**config.mk**
```make
export PLATFORM = ihp-sg13g2
export DESIGN_NAME = codificador_hamming
export DESIGN_NICKNAME = d
export VERILOG_FILES = /design/src/rtl/codificador_hamming.sv
export SDC_FILE = /design/constraint.sdc
export NUM_CORES = 1
export LEC_CHECK = 0
export BUFFER_PORTS_ARGS = -buffer_cell sg13g2_buf_4
export CORE_MARGIN = 20
export CORE_UTILIZATION = 55
export CTS_CLUSTER_DIAMETER = 100
export DETAILED_ROUTE_END_ITERATION = 8
export PLACE_DENSITY = 0.8
export SYNTH_ARGS = -nofsm -noshare
export SYNTH_HDL_FRONTEND = slang
export SYNTH_SLANG_ARGS = --single-unit
```
**constraint.sdc**
```tcl
create_clock -name reloj -period 2.5 [get_ports reloj]
set_input_delay 0.5 -clock reloj [delete_from_list [all_inputs] [get_ports reloj]]
set_output_delay 0.5 -clock reloj [all_outputs]
set_load 0.02 [all_outputs]
```
**src/rtl/codificador_hamming.sv**
```systemverilog
// Transmit side of the SECDED link: encodes a 4-bit nibble into an 8-bit
// extended-Hamming codeword, holds it on a parallel port and shifts it out
// LSB first inside a start/stop frame.
module codificador_hamming #(
    parameter int unsigned CICLOS_POR_BIT = 1,
    parameter int unsigned ANCHO_CONTADOR = 8
) (
    input  logic                      reloj,
    input  logic                      reset,
    input  logic [3:0]                dato,
    input  logic                      dato_valido,
    output logic                      listo,
    output logic [7:0]                palabra,
    output logic                      palabra_valida,
    output logic                      tx_serie,
    output logic                      tx_activo,
    output logic [ANCHO_CONTADOR-1:0] cuenta_palabras
);

    localparam int unsigned BAUD_W    = (CICLOS_POR_BIT > 1) ? $clog2(CICLOS_POR_BIT) : 1;
    localparam int unsigned IDX_W     = 4;
    localparam int unsigned ULTIMO_BIT = 9;
    localparam int unsigned BIT_PARADA = 9;

    typedef enum logic [0:0] {
        REPOSO = 1'b0,
        ENVIA  = 1'b1
    } estado_t;

    estado_t                   estado_q, estado_d;
    logic                      listo_q, listo_d;
    logic [7:0]                palabra_q, palabra_d;
    logic                      valida_q, valida_d;
    logic                      tx_q, tx_d;
    logic                      activo_q, activo_d;
    logic [ANCHO_CONTADOR-1:0] cuenta_q, cuenta_d;
    logic [7:0]                despl_q, despl_d;
    logic [IDX_W-1:0]          idx_q, idx_d;
    logic [BAUD_W-1:0]         baud_q, baud_d;
    logic [7:0]                codigo;

    // Codeword: data on positions 3,5,6,7; Hamming checks on 1,2,4; overall parity on 0.
    function automatic logic [7:0] codifica(input logic [3:0] d);
        logic [7:0] w;
        w    = '0;
        w[3] = d[0];
        w[5] = d[1];
        w[6] = d[2];
        w[7] = d[3];
        w[1] = w[3] ^ w[5] ^ w[7];
        w[2] = w[3] ^ w[6] ^ w[7];
        w[4] = w[5] ^ w[6] ^ w[7];
        w[0] = ^w[7:1];
        return w;
    endfunction

    assign codigo = codifica(dato);

    // State and output registers with synchronous reset.
    always_ff @(posedge reloj) begin
        if (reset) begin
            estado_q <= REPOSO;
            listo_q  <= 1'b1;
            palabra_q <= 8'h00;
            valida_q <= 1'b0;
            tx_q     <= 1'b1;
            activo_q <= 1'b0;
            cuenta_q <= '0;
            despl_q  <= 8'h00;
            idx_q    <= '0;
            baud_q   <= '0;
        end else begin
            estado_q <= estado_d;
            listo_q  <= listo_d;
            palabra_q <= palabra_d;
            valida_q <= valida_d;
            tx_q     <= tx_d;
            activo_q <= activo_d;
            cuenta_q <= cuenta_d;
            despl_q  <= despl_d;
            idx_q    <= idx_d;
            baud_q   <= baud_d;
        end
    end

    // Next-state logic: accept in REPOSO, then walk the 10-bit frame in ENVIA.
    always_comb begin
        estado_d  = estado_q;
        listo_d   = listo_q;
        palabra_d = palabra_q;
        valida_d  = 1'b0;
        tx_d      = tx_q;
        activo_d  = activo_q;
        cuenta_d  = cuenta_q;
        despl_d   = despl_q;
        idx_d     = idx_q;
        baud_d    = baud_q;

        case (estado_q)
            REPOSO: begin
                listo_d  = 1'b1;
                tx_d     = 1'b1;
                activo_d = 1'b0;
                if (dato_valido && listo_q) begin
                    palabra_d = codigo;
                    despl_d   = codigo;
                    valida_d  = 1'b1;
                    cuenta_d  = cuenta_q + ANCHO_CONTADOR'(1);
                    idx_d     = '0;
                    baud_d    = '0;
                    tx_d      = 1'b0;
                    activo_d  = 1'b1;
                    listo_d   = 1'b0;
                    estado_d  = ENVIA;
                end
            end
            ENVIA: begin
                if (baud_q == BAUD_W'(CICLOS_POR_BIT - 1)) begin
                    baud_d = '0;
                    if (idx_q == IDX_W'(ULTIMO_BIT)) begin
                        estado_d = REPOSO;
                        listo_d  = 1'b1;
                        activo_d = 1'b0;
                        tx_d     = 1'b1;
                    end else begin
                        idx_d = idx_q + IDX_W'(1);
                        if (idx_q == IDX_W'(BIT_PARADA - 1)) begin
                            tx_d = 1'b1;
                        end else begin
                            tx_d    = despl_q[0];
                            despl_d = {1'b0, despl_q[7:1]};
                        end
                    end
                end else begin
                    baud_d = baud_q + BAUD_W'(1);
                end
            end
            default: begin
                estado_d = REPOSO;
            end
        endcase
    end

    assign listo           = listo_q;
    assign palabra         = palabra_q;
    assign palabra_valida  = valida_q;
    assign tx_serie        = tx_q;
    assign tx_activo       = activo_q;
    assign cuenta_palabras = cuenta_q;

endmodule

```
* After elaboration in Yosys (flattened, before gate mapping) *
Index checks and enable logic that the tools add are counted.

storage, ports and cells
  register bits after elaboration = 34
  word-level logic and storage cells = 61
  input bits = 7

cells by class
  equality and inequality tests = 7
  bitwise logic cells = 7
  add/subtract/negate cells = 3
  reductions and logical operators = 7
  mux-type cells = 27

operators with widths
  operator             count
  $mux 8               4
  $pmux 8 s2           1
  $mux 1               13
  $mux 4               3
  $pmux 1 s2           5
  $add 8x1->8 const B  1
  $eq 4x4->1 const B   2
  $ne 2x2->1 const B   4
  $pmux 4 s2           1
  $reduce_xor 7->1     1
  $xor 1x1->1          6
  $add 4x1->4 const B  1
  $reduce_and 2->1     2
  $reduce_and 4->1     1
  $reduce_and 3->1     1
  $ne 2x1->1 const B   1
  $reduce_or 2->1      1
  $add 1x1->1 const B  1
  $logic_and 1x1->1    1
  $not 1->1            1

* Logic depth before layout (Yosys ltp) *
Gate-level depths: netlist of the first run.

  word-level depth = 5
  mapped depth = 7

* Least setup slack after synthesis of the first run *
No wires, ideal clock.

  path type = input to register
  from = in dato_valido
  to = reg cuenta_q[7] (netlist: cuenta_palabras[7])
  data arrival time = 0.966 ns
  data required time = 2.376 ns
  stages on the path = 5
  setup slack = 1.411 ns
  cell sequence = nand3b_1 -> buf_4 -> nor4_2 -> xnor2_1 -> nor2_1

on the way
  longest elaborated chain between the ends = 2

ends and longest elaborated chain
  element                     RTL line  RTL
  start, declared             11        input logic dato_valido,
  $logic_and 1x1->1           104       if (dato_valido && listo_q) begin
  $reduce_and 2->1 (no line)  n/a
  end signal, assigned        79        cuenta_q <= cuenta_d;
  end, declared               36        logic [ANCHO_CONTADOR-1:0] cuenta_q, cuenta_d;

Every way passes these cells.
A chain may end at the register's enable or synchronous reset.

* Final worst setup path of the first run *
  from = in dato_valido
  to = reg cuenta_q[5] (netlist: cuenta_palabras[5])

The elaborated chain is that of the path after synthesis.

==> impl_metrics.tcl, run 1 <==
set metrics [dict create \
    regArea_mm2 0.001617 \
    grt_pass1_wl_um 7732 \
    die_x_um 113.0 \
    port-buffer-count 26 \
    antenna_found_initial 0 \
    critPathKind "input pin to register" \
    cts_tree "done" \
    rsz0062_at_grt "no" \
    clock-sinks 33 \
    whs_ps 300.3 \
    slew_viol_final 0 \
    n_fill_cell 231 \
    fin_nets 238 \
    drtIter0Drc 82 \
    cts_resized 0 \
    yosysTopAreaCell "dfrbpq_1" \
    crit_path_end "cuenta_palabras[5]" \
    avgSynthCellArea_um2 17.99 \
    vias 1207 \
    netlist_instances 163 \
    holdBufCountCts 0 \
    initial_utilization 0.5946 \
    overflow 0 \
    fmax_mhz 758.4 \
    clk_pin_slew_ps 40 \
    die_area_mm2 0.01277 \
    startpoint_type "input pin" \
    critPathLaunch "dato_valido" \
    dp_cells 220 \
    critical_path_required_ps 2600 \
    post-dp-hpwl_um 3652 \
    synth.top_cell.area_share 0.5514 \
    timing.rr.end "cuenta_palabras[5]" \
    drv_fanout 0 \
    gr-usage-all-layers 0.05517 \
    rows 18 \
    peakVddDrop_mv 1.933 \
    drcViolationCount 0 \
    rr_worst_depth 5 \
    setup_tns_ps 0 \
    reg2reg_from "listo" \
    diodes 0 \
    numCtsBuffers 9 \
    skew_ps 2.950 \
    htreeDepth 3 \
    min_period_ps 1319 \
    hold_start "palabra[1]" \
    fin_cells 236 \
    path_max_fanout 8 \
    grt_start_max_net_pins 9 \
    ys_seq_elements 33 \
    gp_congestion 0.4945 \
    r2r_slack_ps 1290 \
    ios 27 \
    multi_input_area_mm2 0.001139 \
    yosysWarnings 1 \
    die_h_um 113.0 \
    insertion_delay_ps 210 \
    p_total_mw 1.142 \
    hold_violations 0 \
    crit_path_end_kind "register" \
    synth_cell_type_count 27 \
    synthTopCellsByArea "dfrbpq_1 (55%), xnor2_1 (6.9%), nand2_1 (5.4%), nor2_1 (4.5%), nand3_1 (3.7%)" \
    postCtsSetupRepairBufs 0 \
    maxCapViolations 0 \
    dr_wl_metal3_um 1856 \
    p_leak_nw 99.86 \
    status "completed" \
    detail_route.wl_per_cell_um 19.27 \
    final_util 0.7369 \
    metal2_length_um 2553 \
    first_global_vias 1293 \
    core_mm2 0.004932 \
    synth-seq-area-share 0.5514 \
    yosys-top-cells-count "dfrbpq_1 (33), nand2_1 (22), nor2_1 (18)" \
    cp.arrival_ps 1420 \
    via_per_inst 5.114 \
    n_tap_cell 0 \
    power.density_mw_per_mm2 314.2 \
    tightest_slew_ps 297.4 \
    synth_area_mm2 0.002932 \
    finalCritPeriodShare 0.5275 \
    drive_gt1_frac 0.1695 \
    wl_metal4_um 137 \
    ant_nets 0 \
    yosysMostFrequentCell "dfrbpq_1" \
    setup_viol 0 \
    slew_headroom 0.8814 \
    ys.flop_type "dfrbpq_1" \
    first_pass_iters 4 \
    wirelength_um 4547 \
    cts-root-buf "buf_4" \
    hold_path_class "register to register" \
    area_delta_synth_final_pct 23.95 \
    clk_path_buf_depth 2 \
]
## worst max-delay path: stages
cell and delay [ps]:
buf_4 70, nand3b_1 260, buf_1 240, nor3_1 180
xnor2_1 130, nor2_1 40
## routing by layer
metal,vias up,share of wire,track usage
Metal5,-,0,0
Metal4,0,0.030,0.0003834
Metal3,28,0.41,0.08190
Metal2,503,0.56,0.1469
Metal1,676,-,-
## report_power, final
| group | switching, mW | internal (mW) | total [mW] |
|---|---|---|---|
| Combinational | 0.0634 | 0.0459 | 0.109 |
| Clock | 0.129 | 0.140 | 0.269 |
| Sequential | 0.0127 | 0.751 | 0.764 |
| Total | 0.205 | 0.937 | 1.14 |
## flip-flops by register name, indices dropped and copies added (netlist names)
register / cells
palabra: 8
palabra_valida: 1
listo: 1
tx_serie: 1
idx_q: 4
tx_activo: 1
estado_q: 1
cuenta_palabras: 8
despl_q: 8
## how the worst min path moves through the flow
stage            endpoint  cells past startpoint  slack, ps
2_1_floorplan  despl_q[7]                      2        280
3_5_place_dp   palabra[1]                      2        290
5_1_grt        palabra[3]                      2        320
6_report       palabra[1]                      2        300
4_1_cts        palabra[1]                      2        300
3_3_place_gp   palabra[1]                      2        290
## layout make-up
cell class                      count  area share
Multi-Input combinational cell    114      0.3135
Clock inverter                      7     0.01048
Inverter                            5    0.007489
Clock buffer                        9     0.03595
Tie cell                           33     0.06590
Timing Repair Buffer               35      0.1218
Sequential cell                    33      0.4448
## cell families after synthesis
family          synth area share
simple gates              0.2277
buf+inv                  0.05755
flops                     0.5514
xor+xnor                 0.07921
other cells             0.002475
mux                      0.01856
compound gates           0.06312
## layout by cell type, fill, tap and decap left out, types with 3 or more instances in the layout
cell type / synthesis / layout
nand3_1: 12 / 12
buf_1: 3 / 9
nand2_1: 22 / 22
nor2_1: 18 / 18
nand4_1: 5 / 5
dfrbpq_1: 33 / 33
nor3_1: 9 / 9
buf_4: 1 / 35
mux2_1: 3 / 3
o21ai_1: 5 / 5
xnor2_1: 14 / 14
a21oi_1: 11 / 11
inv_1: 5 / 12
tiehi: 1 / 33
## per-stage QoR
stage          cell area [um^2]  setup WS (ps)
2_1_floorplan              3164           1411
3_3_place_gp               3466          998.5
3_5_place_dp               3466          957.4
4_1_cts                    3634           1191
5_1_grt                    3634           1139
6_report                   3634           1181
No activity file was read; power rests on OpenSTA's default activity.
==> inputs of run 2 (changes only) <==
- ABC_AREA: default -> 1
- clock period: 2.5 -> 1.25 ns (I/O delays scaled with it)
==> run 2 against run 1 <==
Effect of this change: synthesized area shrank 2.7%; sequential cell count is the same; setup slack lost 1100 ps; wire length grew 5.8%; global-route usage grew 0.40 points; highest routed layer unchanged; synthesized cell count grew 8.0%.
==> impl_metrics.tcl, run 2 <==
set metrics [dict create \
    clock-sinks 33 \
    p_leak_nw 95.25 \
    die_area_mm2 0.01255 \
    status "completed" \
    r2r_slack_ps 120 \
    metal2_usage 0.1682 \
    slowest_stage "dfrbpq_1" \
    die_x_um 112.0 \
    rsz0062_at_grt "no" \
    diodes 0 \
    cp_cell_sequence "inv_8, nand3_1, buf_1, nor3_2, and2_1, nor2_1, nor2b_1" \
    die_h_um 112.0 \
    n_tap_cell 0 \
    gr-usage-all-layers 0.05919 \
    fin_cells 253 \
    hold_violations 0 \
    numCtsBuffers 9 \
    setup_viol 0 \
    finalCritPeriodShare 0.9077 \
    ios 27 \
    multi_input_area_mm2 0.001083 \
    startpoint_type "register" \
    ys_seq_elements 33 \
    timing.rr.end "cuenta_palabras[5]" \
    detail_route.wl_per_cell_um 19.01 \
    regArea_mm2 0.001617 \
    yosysTopAreaCell "dfrbpq_1" \
    hold_start "reset" \
    first_pass_iters 4 \
    peakVddDrop_mv 6.794 \
    grt_pass1_wl_um 8064 \
    grt-busiest-layer "Metal2" \
    port-buffer-count 26 \
    rows 18 \
    synth.top_cell.area_share 0.5668 \
    via_per_inst 4.913 \
    overflow 0 \
    core_mm2 0.004866 \
    metal3_usage 0.08053 \
    ant_nets 0 \
    hold_path_depth 2 \
    power.density_mw_per_mm2 675.0 \
    synthTopCellsByArea "dfrbpq_1 (57%), nand2_1 (8.4%), a21oi_1 (5.7%), o21ai_1 (4.8%), nor2_1 (4.6%)" \
    cp.arrival_ps 1230 \
    slew_headroom 0.9207 \
    vias 1243 \
    post-dp-hpwl_um 3830 \
    grt_util_metal4 0 \
    crit_path_end_kind "register" \
    critical_path_required_ps 1340 \
    skew_ps 2.725 \
    wirelength_um 4809 \
    drtIter0Drc 70 \
    hold_path_class "input pin to register" \
    synth_cell_type_count 25 \
    antenna_found_initial 0 \
    yosys-top-cells-count "dfrbpq_1 (33), nand2_1 (33), a21oi_1 (18), nor2_1 (18), o21ai_1 (15)" \
    synth-seq-area-share 0.5668 \
    netlist_instances 176 \
    cts-root-buf "buf_4" \
    final_common_cell "buf_4" \
    synthMuxAreaShare 0 \
    setup_tns_ps 0 \
    fmax_mhz 881.4 \
    min_period_ps 1135 \
    first_global_vias 1327 \
    min_to "despl_q[0]" \
    synth_xor_xnor_area_share 0.02036 \
    n_fill_cell 231 \
    yosysWarnings 1 \
    clk_path_buf_depth 2 \
    synth_compound_gate_area_share 0.1259 \
    dp_cells 236 \
    initial_utilization 0.5861 \
    path_max_fanout 6 \
    reg2reg_from "estado_q" \
    htreeDepth 3 \
    maxCapViolations 0 \
    final_cell_mix "buf_4 (36), nand2_1 (33), dfrbpq_1 (33), tiehi (33), inv_1 (19)" \
    cts_tree "done" \
    grt_start_max_net_pins 9 \
    clk_pin_slew_ps 40 \
    synth_comb_area_leader "simple AND/OR/NAND/NOR gates" \
    gp_congestion 0.4930 \
    avgSynthCellArea_um2 16.21 \
    area_delta_synth_final_pct 28.63 \
    slew_viol_final 0 \
    fin_nets 255 \
    rr_worst_depth 7 \
    drv_fanout 0 \
    ys.flop_type "dfrbpq_1" \
    tightest_slew_ps 198.8 \
    critPathKind "register to register" \
    drcViolationCount 0 \
    drive_gt1_frac 0.1858 \
    synth_area_mm2 0.002852 \
    insertion_delay_ps 210 \
    yosys.area_share.simple 0.2322 \
    slowest_delay_ps 270 \
]
-- run 2: worst max-delay path by stage --
stage,startpoint,to,depth (start not counted)
after floorplan,estado_q,cuenta_palabras[2],7
after global placement,estado_q,palabra[7],7
after detailed placement,estado_q,palabra[7],7
after CTS,estado_q,palabra[7],7
after global routing,estado_q,cuenta_palabras[5],7
final,estado_q,cuenta_palabras[5],7
-- run 2: layer usage --
metal	routed length [um]	up-vias
Metal3	1812	14
Metal1	-	719
Metal5	0	-
Metal4	49	0
Metal2	2948	510
-- run 2: cells by family after synthesis --
| logic type | after synthesis |
|---|---|
| other | 1 |
| buffers and inverters | 20 |
| AND/OR/NAND/NOR | 80 |
| XOR/XNOR | 4 |
| AO/OA/AOI/OAI | 38 |
| flip-flops | 33 |
-- run 2: repair_timing --
action / 4_1_cts / 5_1_grt
setup buffers: 0 / 1
endpoints found under the setup margin: 0 / 3
hold buffers: 0 / 0
resized for setup: 0 / 1
-- run 2: final cells by class --
class / count / area share
tie cells: 33 / 0.06528
repair buffers: 35 / 0.1271
clock inverters: 7 / 0.01039
inverters: 14 / 0.02572
clock buffers: 9 / 0.03561
multi-input cells: 122 / 0.2953
flip-flops and latches: 33 / 0.4407
-- run 2: worst max-delay path: cells and delay by family (launching register included) --
family	cells	cell delay (ps)
and+or+nand+nor	5	540
buffers and inverters	2	200
DFF	1	270
-- run 2: metrics by stage --
stage | utilization | setup WS (ps) | hold slack (ps) | total power, mW | cell area (um^2)
final | 0.7539 | 115.4 | 185.8 | 2.476 | 3669
after CTS | 0.7502 | 72.04 | 177.8 | 2.486 | 3651
after floorplan | - | 331.2 | 270.5 | 1.814 | 3084
after detailed placement | 0.7155 | 92.44 | 287.9 | 1.947 | 3482
after global placement | 0.7155 | 139.1 | 280.8 | 1.935 | 3482
after global routing | 0.7539 | 6.902 | 165.3 | 2.582 | 3669
-- run 2: power breakdown --
part	internal [mW]	switching [mW]
combinational	0.144	0.193
sequential	1.56	0.0441
clock	0.280	0.259
==> inputs of run 3 (changes only) <==
- ABC_AREA: 1 -> default
==> run 3 against run 2 <==
Effect of this change: hold slack lost 2.3 ps; clock power is essentially flat; clock-buffer cell count is the same; final area shrank 0.64%; fmax grew 7.9%; sequential power shrank 4%; highest routed layer unchanged.
==> impl_metrics.tcl, run 3 (synthesized netlist as in run 1, its figures left out) <==
set metrics [dict create \
    gr-usage-all-layers 0.05468 \
    startpoint_type "register" \
    fin_cells 237 \
    place_ws_ps 153.6 \
    drive_gt1_frac 0.1772 \
    tightest_slew_ps 252.5 \
    fin_nets 239 \
    cts-root-buf "buf_4" \
    slew_headroom 0.8993 \
    path_max_fanout 8 \
    finalWorstSetupSlack_ps 198.9 \
    slew_viol_final 0 \
    dp_cells 221 \
    cp.arrival_ps 1150 \
    first_pass_iters 4 \
    final_cell_mix "buf_4 (35), dfrbpq_1 (33), tiehi (33), nand2_1 (22), nor2_1 (18)" \
    cp_cell_sequence "nand3b_1, buf_2, nor4_2, xnor2_1, nor2_1" \
    die_x_um 113.0 \
    critical_path_required_ps 1350 \
    die_area_mm2 0.01277 \
    gp_congestion 0.4954 \
    clock-sinks 33 \
    slowest_stage "dfrbpq_1" \
    ios 27 \
    diodes 0 \
    grt_start_max_net_pins 9 \
    first_global_vias 1253 \
    drcViolationCount 0 \
    fmax_mhz 951.4 \
    htreeDepth 3 \
    setup_viol 0 \
    postCtsSetupRepairBufs 0 \
    regArea_mm2 0.001617 \
    p_leak_nw 104.5 \
    crit_path_end_kind "register" \
    multi_input_area_mm2 0.001139 \
    finalCritPeriodShare 0.8409 \
    overflow 0 \
    port-buffer-count 26 \
    power.density_mw_per_mm2 627.4 \
    maxCapViolations 0 \
    insertion_delay_ps 220 \
    cts_resized 0 \
    design_area_mm2 0.003645 \
    critPathKind "register to register" \
    slowest_delay_ps 220 \
    placed_cell_area_mm2 0.003476 \
    holdBufCountCts 0 \
    hold_path_class "input pin to register" \
    die_h_um 113.0 \
    n_tap_cell 0 \
    status "completed" \
    drtIter0Drc 62 \
    hold_violations 0 \
    whs_ps 183.5 \
    area_delta_synth_final_pct 24.32 \
    skew_ps 5.946 \
    core_mm2 0.004932 \
    detail_route.wl_per_cell_um 19.25 \
    final_common_cell "buf_4" \
    post-dp-hpwl_um 3641 \
    cts_tree "done" \
    clk_pin_slew_ps 40 \
    numCtsBuffers 9 \
    peakVddDrop_mv 5.380 \
    drv_fanout 0 \
    ant_nets 0 \
    rsz0062_at_grt "no" \
    grt_pass1_wl_um 7560 \
    antenna_found_initial 0 \
    clk_path_buf_depth 2 \
    vias 1196 \
    rows 18 \
    p_total_mw 2.287 \
    min_period_ps 1051 \
    setup_tns_ps 0 \
    final_util 0.7391 \
    via_per_inst 5.046 \
    wirelength_um 4563 \
    initial_utilization 0.5946 \
    n_fill_cell 207 \
]
[run 3: cell count changes in the layout (fill, tap and decap cells not counted), moves of 4 or more]
cell	previous run	this run
nor3_1	4	9
nand4_1	0	5
o21ai_1	15	5
inv_1	19	12
a21oi_1	18	11
nand2_1	33	22
xnor2_1	4	14
nand3_1	8	12
[run 3: power by group]
part	internal [mW]	total [mW]	switching (mW)
Clock	0.280	0.536	0.256
Sequential	1.50	1.53	0.0260
Combinational	0.0939	0.222	0.128
[run 3: path summary, 6_finish.rpt]
path	cells past startpoint	start	slack [ps]	endpoint
worst max-delay path	5	estado_q	200	cuenta_palabras[7]
worst max register to register	5	estado_q	200	cuenta_palabras[7]
worst min register to register	2	palabra[2]	300	palabra[2]
worst min-delay path	2	reset	180	estado_q
[run 3: area by class of cell]
class | count | area share
tie | 33 | 0.06570
clock buffer | 9 | 0.03584
sequential | 33 | 0.4435
inverter | 5 | 0.007466
timing repair buffer | 36 | 0.1244
clock inverter | 7 | 0.01045
multi-input combinational | 114 | 0.3126
[run 3: worst max-delay path: cells and delay by family (launching register included)]
kind,cells,cell delay (ps)
buffers and inverters,1,170
AND/OR/NAND/NOR,3,420
XOR/XNOR,1,130
flip-flops,1,220
[run 3: metal layers]
metal / track usage / up-vias / wire (um)
Metal1: - / 680 / -
Metal2: 0.1423 / 504 / 2608
Metal3: 0.08391 / 12 / 1922
Metal4: 0 / 0 / 32
Metal5: 0 / - / 0
